### src/rtl/ultrasonido_pkg.sv
// Shared definitions for the ultrasonic ranger: FSM state encoding,
// default timing constants and a small constant helper.
package ultrasonido_pkg;

  typedef enum logic [2:0] {
    ST_IDLE     = 3'd0,
    ST_TRIGGER  = 3'd1,
    ST_WAIT     = 3'd2,
    ST_WAITECHO = 3'd3,
    ST_DONE     = 3'd4,
    ST_GUARD    = 3'd5
  } state_e;

  localparam int unsigned DEF_CLK_DIV    = 50;
  localparam int unsigned DEF_N_CH       = 2;
  localparam int unsigned DEF_TRIG_US    = 10;
  localparam int unsigned DEF_TW         = 15;
  localparam int unsigned DEF_TIMEOUT_US = 30000;
  localparam int unsigned DEF_GUARD_US   = 60000;
  localparam int unsigned DEF_THRESH_US  = 1000;
  localparam int unsigned DEF_CNT_W      = 8;

  // Largest of three constants; sizes the shared tick counter.
  function automatic int unsigned max3(input int unsigned a,
                                       input int unsigned b,
                                       input int unsigned c);
    int unsigned m;
    m = a;
    if (b > m) m = b;
    if (c > m) m = c;
    return m;
  endfunction

endpackage

### src/rtl/us_tick_gen.sv
// Free-running prescaler: emits a one-clk tick every CLK_DIV clk cycles.
module us_tick_gen #(
  parameter int unsigned CLK_DIV = 50
) (
  input  logic clk,
  input  logic rst_n,
  output logic tick
);

  localparam int unsigned PW = (CLK_DIV > 1) ? $clog2(CLK_DIV) : 1;

  logic [PW-1:0] cnt_q, cnt_d;

  assign tick = (cnt_q == PW'(CLK_DIV - 1));

  // Next count: wrap to zero on the tick cycle.
  always_comb begin
    cnt_d = tick ? '0 : cnt_q + PW'(1);
  end

  // Prescaler register.
  always_ff @(posedge clk or negedge rst_n) begin
    if (!rst_n) cnt_q <= '0;
    else        cnt_q <= cnt_d;
  end

endmodule

### src/rtl/ultrasonic_ranger.sv
// Round-robin multi-channel ultrasonic ranger. Fires a trigger pulse on
// one channel, times the echo in 1 us ticks, reports the result with a
// one-cycle valid strobe, updates the per-channel near flag and event
// counter, then holds off before moving to the next channel.
//
// Handshake: valid is a one-cycle strobe with no back-pressure; Tiempo,
// canal and timeout_err change only in the cycle valid is high and hold
// their value until the next strobe.
module ultrasonic_ranger
  import ultrasonido_pkg::*;
#(
  parameter int unsigned CLK_DIV    = DEF_CLK_DIV,
  parameter int unsigned N_CH       = DEF_N_CH,
  parameter int unsigned TRIG_US    = DEF_TRIG_US,
  parameter int unsigned TW         = DEF_TW,
  parameter int unsigned TIMEOUT_US = DEF_TIMEOUT_US,
  parameter int unsigned GUARD_US   = DEF_GUARD_US,
  parameter int unsigned THRESH_US  = DEF_THRESH_US,
  parameter int unsigned CNT_W      = DEF_CNT_W
) (
  input  logic                                      clk,
  input  logic                                      rst_n,
  input  logic                                      Enable,
  input  logic [N_CH-1:0]                           Echo,
  output logic [N_CH-1:0]                           Trigger,
  output logic [TW-1:0]                             Tiempo,
  output logic [((N_CH > 1) ? $clog2(N_CH) : 1)-1:0] canal,
  output logic                                      valid,
  output logic                                      timeout_err,
  output logic [N_CH-1:0]                           Led,
  output logic [N_CH*CNT_W-1:0]                     contador_eventos,
  output state_e                                    dbg_state
);

  localparam int unsigned CH_W  = (N_CH > 1) ? $clog2(N_CH) : 1;
  localparam int unsigned MAX_T = max3(TRIG_US, TIMEOUT_US, GUARD_US);
  localparam int unsigned CW    = $clog2(MAX_T + 1);

  logic tick;

  us_tick_gen #(.CLK_DIV(CLK_DIV)) u_tick (
    .clk   (clk),
    .rst_n (rst_n),
    .tick  (tick)
  );

  state_e          state_q, state_d;
  logic [CH_W-1:0] ch_q, ch_d;
  logic [CW-1:0]   tcnt_q, tcnt_d;
  logic [N_CH-1:0] trigger_q, trigger_d;
  logic [TW-1:0]   tiempo_q, tiempo_d;
  logic [CH_W-1:0] canal_q, canal_d;
  logic            valid_q, valid_d;
  logic            terr_q, terr_d;

  logic [N_CH-1:0] echo_s;
  logic [N_CH-1:0] echo_prev;
  logic            echo_cur, rise, fall;
  logic            fin, fin_to, near;
  logic [TW-1:0]   fin_t;

  assign echo_cur = echo_s[ch_q];
  assign rise     = echo_cur & ~echo_prev[ch_q];
  assign fall     = ~echo_cur & echo_prev[ch_q];

  // Next-state, tick counter and result capture for the measurement FSM.
  always_comb begin
    state_d = state_q;
    ch_d    = ch_q;
    tcnt_d  = tcnt_q;
    fin     = 1'b0;
    fin_to  = 1'b0;
    fin_t   = '0;
    case (state_q)
      ST_IDLE: begin
        if (tick && Enable) begin
          state_d = ST_TRIGGER;
          tcnt_d  = '0;
        end
      end
      ST_TRIGGER: begin
        if (tick) begin
          if (tcnt_q == CW'(TRIG_US - 1)) begin
            state_d = ST_WAIT;
            tcnt_d  = '0;
          end else begin
            tcnt_d = tcnt_q + CW'(1);
          end
        end
      end
      ST_WAIT: begin
        // An echo already high on entry has echo_prev set, so it never
        // looks like a rising edge here.
        if (rise) begin
          state_d = ST_WAITECHO;
          // The first high cycle is spent here; count its tick too.
          tcnt_d  = tick ? CW'(1) : '0;
        end else if (tick) begin
          if (tcnt_q == CW'(TIMEOUT_US - 1)) begin
            state_d = ST_DONE;
            fin     = 1'b1;
            fin_to  = 1'b1;
          end else begin
            tcnt_d = tcnt_q + CW'(1);
          end
        end
      end
      ST_WAITECHO: begin
        if (fall) begin
          state_d = ST_DONE;
          fin     = 1'b1;
          fin_t   = TW'(tcnt_q);
        end else if (tick && echo_cur) begin
          if (tcnt_q == CW'(TIMEOUT_US - 1)) begin
            state_d = ST_DONE;
            fin     = 1'b1;
            fin_to  = 1'b1;
            fin_t   = TW'(TIMEOUT_US);
          end else begin
            tcnt_d = tcnt_q + CW'(1);
          end
        end
      end
      ST_DONE: begin
        state_d = ST_GUARD;
        tcnt_d  = '0;
      end
      ST_GUARD: begin
        if (tick) begin
          if (tcnt_q == CW'(GUARD_US - 1)) begin
            ch_d    = (ch_q == CH_W'(N_CH - 1)) ? '0 : ch_q + CH_W'(1);
            tcnt_d  = '0;
            state_d = Enable ? ST_TRIGGER : ST_IDLE;
          end else begin
            tcnt_d = tcnt_q + CW'(1);
          end
        end
      end
      default: begin
        state_d = ST_IDLE;
        tcnt_d  = '0;
      end
    endcase

    near = ~fin_to && (fin_t < TW'(THRESH_US));

    trigger_d = '0;
    if (state_d == ST_TRIGGER) trigger_d[ch_d] = 1'b1;

    valid_d  = fin;
    tiempo_d = fin ? fin_t  : tiempo_q;
    canal_d  = fin ? ch_q   : canal_q;
    terr_d   = fin ? fin_to : terr_q;
  end

  // FSM and registered result outputs.
  always_ff @(posedge clk or negedge rst_n) begin
    if (!rst_n) begin
      state_q   <= ST_IDLE;
      ch_q      <= '0;
      tcnt_q    <= '0;
      trigger_q <= '0;
      tiempo_q  <= '0;
      canal_q   <= '0;
      valid_q   <= 1'b0;
      terr_q    <= 1'b0;
    end else begin
      state_q   <= state_d;
      ch_q      <= ch_d;
      tcnt_q    <= tcnt_d;
      trigger_q <= trigger_d;
      tiempo_q  <= tiempo_d;
      canal_q   <= canal_d;
      valid_q   <= valid_d;
      terr_q    <= terr_d;
    end
  end

  for (genvar k = 0; k < N_CH; k++) begin : g_ch
    logic             s1_q, s2_q, prev_q;
    logic             led_q, led_d;
    logic [CNT_W-1:0] cnt_q, cnt_d;
    logic             upd;

    // Near flag and saturating near-zone entry counter for this channel;
    // a timed-out measurement leaves both untouched.
    always_comb begin
      upd   = fin && ~fin_to && (ch_q == CH_W'(k));
      led_d = upd ? near : led_q;
      cnt_d = cnt_q;
      if (upd && near && ~led_q && (cnt_q != '1)) cnt_d = cnt_q + CNT_W'(1);
    end

    // Two-flop echo synchroniser plus one delayed copy for edge detection.
    always_ff @(posedge clk or negedge rst_n) begin
      if (!rst_n) begin
        s1_q   <= 1'b0;
        s2_q   <= 1'b0;
        prev_q <= 1'b0;
        led_q  <= 1'b0;
        cnt_q  <= '0;
      end else begin
        s1_q   <= Echo[k];
        s2_q   <= s1_q;
        prev_q <= s2_q;
        led_q  <= led_d;
        cnt_q  <= cnt_d;
      end
    end

    assign echo_s[k]    = s2_q;
    assign echo_prev[k] = prev_q;
    assign Led[k]       = led_q;
    assign contador_eventos[k*CNT_W +: CNT_W] = cnt_q;
  end

  assign Trigger     = trigger_q;
  assign Tiempo      = tiempo_q;
  assign canal       = canal_q;
  assign valid       = valid_q;
  assign timeout_err = terr_q;
  assign dbg_state   = state_q;

endmodule

### config.mk
export PLATFORM = asap7
export DESIGN_NAME = ultrasonic_ranger
export DESIGN_NICKNAME = d
export VERILOG_FILES = /design/src/rtl/ultrasonido_pkg.sv /design/src/rtl/us_tick_gen.sv /design/src/rtl/ultrasonic_ranger.sv
export SDC_FILE = /design/constraint.sdc
export NUM_CORES = 1
export LEC_CHECK = 0
export BUFFER_PORTS_ARGS = -buffer_cell BUFx2_ASAP7_75t_R
export CAP_MARGIN = 0
export CORE_ASPECT_RATIO = 1.25
export CORE_MARGIN = 1.5
export CORE_UTILIZATION = 35
export CORNER = WC
export CTS_CLUSTER_DIAMETER = 20
export DETAILED_ROUTE_END_ITERATION = 8
export GPL_ROUTABILITY_DRIVEN = 1
export PLACE_DENSITY = 0.5
export SLEW_MARGIN = 5
export SYNTH_ARGS = -nofsm -noshare
export SYNTH_HDL_FRONTEND = slang
export SYNTH_SLANG_ARGS = --single-unit
### constraint.sdc
# times in ps, capacitances in fF
create_clock -name clk -period 567 [get_ports clk]
set_input_delay 113.4 -clock clk [delete_from_list [all_inputs] [get_ports clk]]
set_output_delay 113.4 -clock clk [all_outputs]
set_load 2 [all_outputs]
==> metrics.cfg, run 1 <==
[outcome]
status=finished clean

[timing]
min_period_ps=542.2
fmax_mhz=1844
rsz0062_at_grt=no
relSlewSlack_pct=48.81
tns_ps=0
slew_viol_final=0
min_period_over_period_pct=95.63
hold_viol_final=0
hold-worst-slack_ps=15.91
fin_worst_skew_ps=7.341
worstMarginPinSlew_ps=163.8
setup_violations=0

[logic_synthesis]
netlist_instances=411
synthesis.area_um2=58.07
synth.distinct_cells=37
synthArstFlopShare_pct=100.0
syn_area_per_cell_um2=0.1413
synthXorXnorAreaFrac_pct=4.143
synth_compound_area_share_pct=16.90
synthAdderAreaFrac_pct=0
ys_ff_latch=70
ys.flop_type=DFFASRHQNx1
synth-simple-area-share_pct=23.07
ys_seq_area_share_pct=45.69
ys_warn_count=1
synth_comb_area_leader=simple AND/OR/NAND/NOR gates

[die]
core-area_um2=161.5
die_h_um=17.40
die_area_um2=252.7
placementRows=52
die_w_um=14.52
start_util_pct=35.96
ios=46

[setup_path]
endpoint_kind=flop
crit_required_ps=632
r2r_cells=6
timing.rr.start=ch_q
r2r-end=g_ch[1].cnt_q[2]
cp.arrival_ps=607
criticalPathCategory=reg2reg
crit_path_start_kind=flop
worstPathMaxFanout=17
regToRegSetupSlack_ps=25

[worst_hold_path]
min_path_cells=1
hold_end=g_ch[0].s1_q
hp-start=Echo[0]
worst_hold_path_type=in2reg

[global_route]
grt_pass1_wl_um=1985
grt_usage_pct=6.223
grt_max_degree=39
grt_pass1_vias=3842
overflow=0

[cts]
htree_levels=3
path_clk_slew_ps=34
clock_sinks=70
cts_root_buf=BUFx4
clock_latency_ps=94
holdBufCountCts=0
cts_buffers=9
cts_resized=0
cts_tree=built
clock_path_buffers=2
cts_setup_buffers=0

[detailed_routing]
drt_iter0_drc=67
ant_nets=0
routed_via_density=6.571
drc=0
drt-pass1-iter-count=5
wl_per_cell_um=1.958
vias=4238
totalWireLength_um=1263

[final_layout]
n_antenna_cell=0
area_growth_pct=18.73
drive_gt1_share_pct=27.54
final_nets=541
design_area_um2=68.95

[power]
vdd_drop_max_v=0.001002
power.leakage_nw=793.6
power_density_nw_per_um2=2283

[run]
drv_cap=0

[placed_design]
place_area_um2=67.16
port_buffers=45
gp_congestion=0.5468
dpl.hpwl_um=968.6

==> cells in the mapped netlist (all sizes together) (2+ instances only) <==
cell type	count	area share, %
AND2	13	2.0
AND3	15	2.3
AND4	8	1.4
AND5	8	1.6
AO21	16	2.4
AO22	4	0.90
AO221	11	2.8
AO31	2	0.80
AO32	11	2.2
AOI21	4	0.80
BUF	32	4.7
DFFASRHQN	70	46
INV	72	5.4
NAND2	12	1.8
NAND3	2	0.55
NOR2	19	2.9
OA21	6	1.1
OA211	5	1.0
OA22	3	0.75
OAI21	11	2.2
OAI22	3	0.75
OR2	9	1.5
OR3	32	4.8
OR4	13	2.3
OR5	10	2.0
XNOR2	14	3.9
==> logic make-up after synthesis <==
group                     count (synthesis)
AOI/OAI and AO/OA                        80
xor gates and xnor gates                 15
buffers and inverters                   104
DFF                                      70
other                                     1
and+or+nand+nor                         141
==> worst max-delay path: stages, from the launching register on <==
cell,delay (ps)
DFFASRHQNx1,121
INVx1,52
AO32x1,78
OAI22x1,35
AO33x2,106
OR4x1,71
XNOR2x2,45
==> stage by stage <==
stage	total power, W	instances	setup slack, ps	util (%)
global placement	0.00007753	629	36.14	41.59
detailed placement	0.00007758	629	29.68	41.59
floorplan	0.00007439	480	28.82	-
global route	0.0001642	645	9.005	42.70
finish	0.0001574	645	24.76	42.70
CTS	0.0001596	645	24.32	42.70
==> per-layer routing <==
layer	wire length (um)	GRT usage, %
M4	103	2.137
M7	0	0
M2	488	13.34
M6	0	0
M3	644	13.00
M5	26	1.751
==> worst max-delay path by stage <==
stage                 startpoint          endpoint  slack (ps)  depth (start not counted)
detailed placement     tcnt_q[0]  g_ch[0].cnt_q[5]          30                          6
global route           tcnt_q[0]  g_ch[1].cnt_q[5]           9                          6
finish                      ch_q  g_ch[1].cnt_q[2]          25                          6
global placement       tcnt_q[0]  g_ch[0].cnt_q[5]          36                          6
floorplan           dbg_state[0]  g_ch[0].cnt_q[7]          29                          8
CTS                         ch_q  g_ch[1].cnt_q[2]          24                          6
==> final cells by class <==
cell class	count	area (um^2)
well taps	104	3.033
clock buffers	14	1.648
repair buffers	77	5.745
fillers	845	92.54
flip-flops and latches	70	26.54
clock inverters	2	0.1458
multi-input cells	236	25.62
inverters	72	3.164
tie cells	70	3.062
==> state kept, by name, summed over array words and instances, names as in the netlist <==
name          flops
dbg_state         3
g_ch.cnt_q       16
tcnt_q           16
Trigger           2
ch_q              1
timeout_err       1
g_ch.led_q        2
Tiempo           15
valid             1
g_ch.s1_q         2
g_ch.prev_q       2
u_tick.cnt_q      6
g_ch.s2_q         2
canal             1
==> where the power goes <==
group / total [W] / switching [W] / internal (W)
Combinational: 0.00000750 / 0.00000587 / 0.00000101
Clock: 0.0000818 / 0.0000396 / 0.0000422
Sequential: 0.0000681 / 0.000000349 / 0.0000676
Total: 0.000157 / 0.0000458 / 0.000111
==> cells in the final DEF, fill, tap and decap left out, types with 2 or more instances in the layout <==
cell	netlist	routed
NOR2x1	19	19
INVx3	0	2
AO221x1	11	11
BUFx4	0	9
INVx1	71	71
NAND3x1	2	2
NAND2x1	12	12
AO31x2	2	2
OR2x2	8	8
OR4x1	13	13
AND5x1	8	8
OAI22x1	3	3
OA21x2	6	6
AO32x1	11	11
OA22x2	3	3
OR5x1	10	10
BUFx10	0	2
AO22x1	4	4
AO21x1	16	16
XNOR2x2	14	14
OA211x2	5	5
AND2x2	13	13
AND3x1	15	15
TIEHIx1	1	70
OAI21x1	11	11
DFFASRHQNx1	70	70
AOI21x1	4	4
BUFx2	20	76
OR3x1	32	32
AND4x1	8	8
Note: power is estimated with default switching activity, not from simulation.
==> run 2, diff against run 1 <==
- CELL_PAD_IN_SITES_DETAIL_PLACEMENT: default -> 0
- CELL_PAD_IN_SITES_GLOBAL_PLACEMENT: default -> 1
- PLACE_DENSITY: 0.5 -> 0.59
- clock period: 567 -> 530 ps (I/O delays scaled with it)
==> run 2 against run 1 <==
First-iteration DRC count up 60%. Count of clock-buffer cells in the layout down 3. Sequential cell count unchanged. Maximum frequency up 4.5%. Sequential power up 6.9%. Cell count up 4.2%. Hold slack better by 15 ps. Clock power up 1%.
==> metrics.cfg, run 2 (same netlist as run 1, synthesis figures left out) <==
[final_layout]
final_nets=568  ; +5.0%
design_area_um2=71.14  ; +3.2%
final_cell_mix=93 x BUFx2, 70 x DFFASRHQNx1, 70 x TIEHIx1, 70 x INVx1, 32 x OR3x1
multi_input_area_um2=25.79  ; +0.68%
seq_area_um2=26.54  ; unchanged
n_antenna_cell=0  ; unchanged
final_common_cell=BUFx2
nFillCells=872  ; +3.2%
area_growth_pct=22.50
drive_gt1_share_pct=31.51  ; +4.0 points

[cts]
clock_sinks=70  ; unchanged
path_clk_slew_ps=37  ; +4 ps
cts_tree=built
cts_buffers=9  ; unchanged
htree_levels=3  ; unchanged
clock_path_buffers=2  ; unchanged
cts_root_buf=BUFx4
clock_latency_ps=94  ; about the same

[detailed_routing]
routed_via_density=6.487  ; -1.3%
totalWireLength_um=1333  ; +5.5%
vias=4359  ; +2.9%
drc=0  ; unchanged
wl_per_cell_um=1.984  ; +1.3%
ant_nets=0  ; unchanged
drt-pass1-iter-count=3  ; -2
drt_iter0_drc=107  ; +60%

[placed_design]
port_buffers=45  ; unchanged
dpl.hpwl_um=1017  ; +5.0%
place_area_um2=68.76  ; +2.4%
gp_congestion=0.5460  ; -0.15%

[timing]
min_period_ps=519.0  ; -23.24 ps
hold_viol_final=0  ; unchanged
hold-worst-slack_ps=31.32  ; +15.41 ps
worstMarginPinSlew_ps=187.9  ; +24.05 ps
fin_worst_skew_ps=6.990  ; -0.3502 ps
rsz0062_at_grt=yes
slew_viol_final=0  ; unchanged
relSlewSlack_pct=41.29  ; -7.5 points
setup_violations=0  ; unchanged
fmax_mhz=1927  ; +4.5%
min_period_over_period_pct=97.92  ; +2.3 points

[setup_path]
cp.arrival_ps=583  ; -24 ps
path_depth=7  ; +1
r2r_cells=7  ; +1
path_buf_inv=1  ; unchanged
endpoint_kind=flop
cpMaxStageDelayCell=DFFASRHQNx1
crit_family=compound AO/OA/AOI/OAI gates
criticalPathCategory=reg2reg
worstPathMaxFanout=8  ; -9
cpPeakStageDelay_ps=119  ; about the same
crit_required_ps=594  ; -38 ps
crit_path_start_kind=flop
critical_path.cell_chain=AND2x2 > AO32x1 > BUFx2 > OAI21x1 > AO22x1 > AND5x1 > OR3x1

[global_route]
grt_pass1_wl_um=2057  ; +3.6%
grt_usage_pct=6.404  ; +0.18 points
grt_max_degree=38  ; -2.6%
grt_pass1_vias=3975  ; +3.5%
overflow=0  ; unchanged

[power]
power.leakage_nw=852.7  ; +7.4%
vdd_drop_max_v=0.0008303  ; -17%
power_density_nw_per_um2=2312  ; +1.3%

[die]
ios=46  ; unchanged
die_w_um=14.52  ; unchanged
die_area_um2=252.7  ; unchanged
die_h_um=17.40  ; unchanged
placementRows=52  ; unchanged
start_util_pct=35.96  ; unchanged
core-area_um2=161.5  ; unchanged

[run]
drv_cap=0  ; unchanged

[outcome]
status=finished clean

[worst_hold_path]
worst_hold_path_type=in2async

run 2: cell types whose count changed in the layout (fill, tap and decap cells not counted), sizes merged:
| cell | previous run | this run |
|---|---|---|
| AO33 | 1 | 2 |
| BUF | 91 | 114 |
| INV | 74 | 77 |
run 2: routing by layer:
layer,up-vias,track usage (%),wire length (um)
M1,1663,-,-
M2,2454,14.22,544
M3,206,13.11,667
M4,36,1.934,89
M5,0,1.896,31
M6,0,0,0
M7,-,0,0
run 2: worst paths after layout:
kind | slack [ps] | to | startpoint
worst max-delay path | 11 | tcnt_q[3] | ch_q
worst min-delay path | 31 | g_ch[0].cnt_q[6] | rst_n
worst max register to register | 11 | tcnt_q[3] | ch_q
worst min register to register | 68 | g_ch[0].s2_q | g_ch[0].s1_q
max in group asynchronous | 357 | tcnt_q[7] | rst_n
min in group clk | 34 | g_ch[1].s1_q | Echo[1]
run 2: repair_timing:
item	4_1_cts	5_1_grt
endpoints found under the setup margin	0	23
hold buffers	0	2
setup buffers	0	5
endpoints found under the hold margin	0	2
resized for setup	0	2
run 2: area by class of cell:
class,instances,share of cell area [%]
flip-flops and latches,70,37.30
clock buffers,11,1.824
inverters,72,4.468
tie cells,70,4.304
well taps,104,4.263
repair buffers,103,11.05
clock inverters,5,0.5329
multi-input cells,237,36.26
run 2: metrics by stage:
step | utilization, % | std cells | power (W) | worst slack [ps] | TNS (ps)
after floorplan | - | 480 | 0.00007954 | 1.670 | 0
after global placement | 42.58 | 648 | 0.00008339 | 10.46 | 0
after detailed placement | 42.58 | 648 | 0.00008342 | 11.46 | 0
after CTS | 43.62 | 664 | 0.0001660 | 0.4977 | 0
after global routing | 44.05 | 672 | 0.0001717 | -3.410 | -3.410
final | 44.05 | 672 | 0.0001645 | 11.00 | 0
run 2: power breakdown:
group          internal (W)  switching, W
clock network     0.0000382     0.0000448
registers         0.0000723   0.000000379
logic            0.00000155    0.00000644
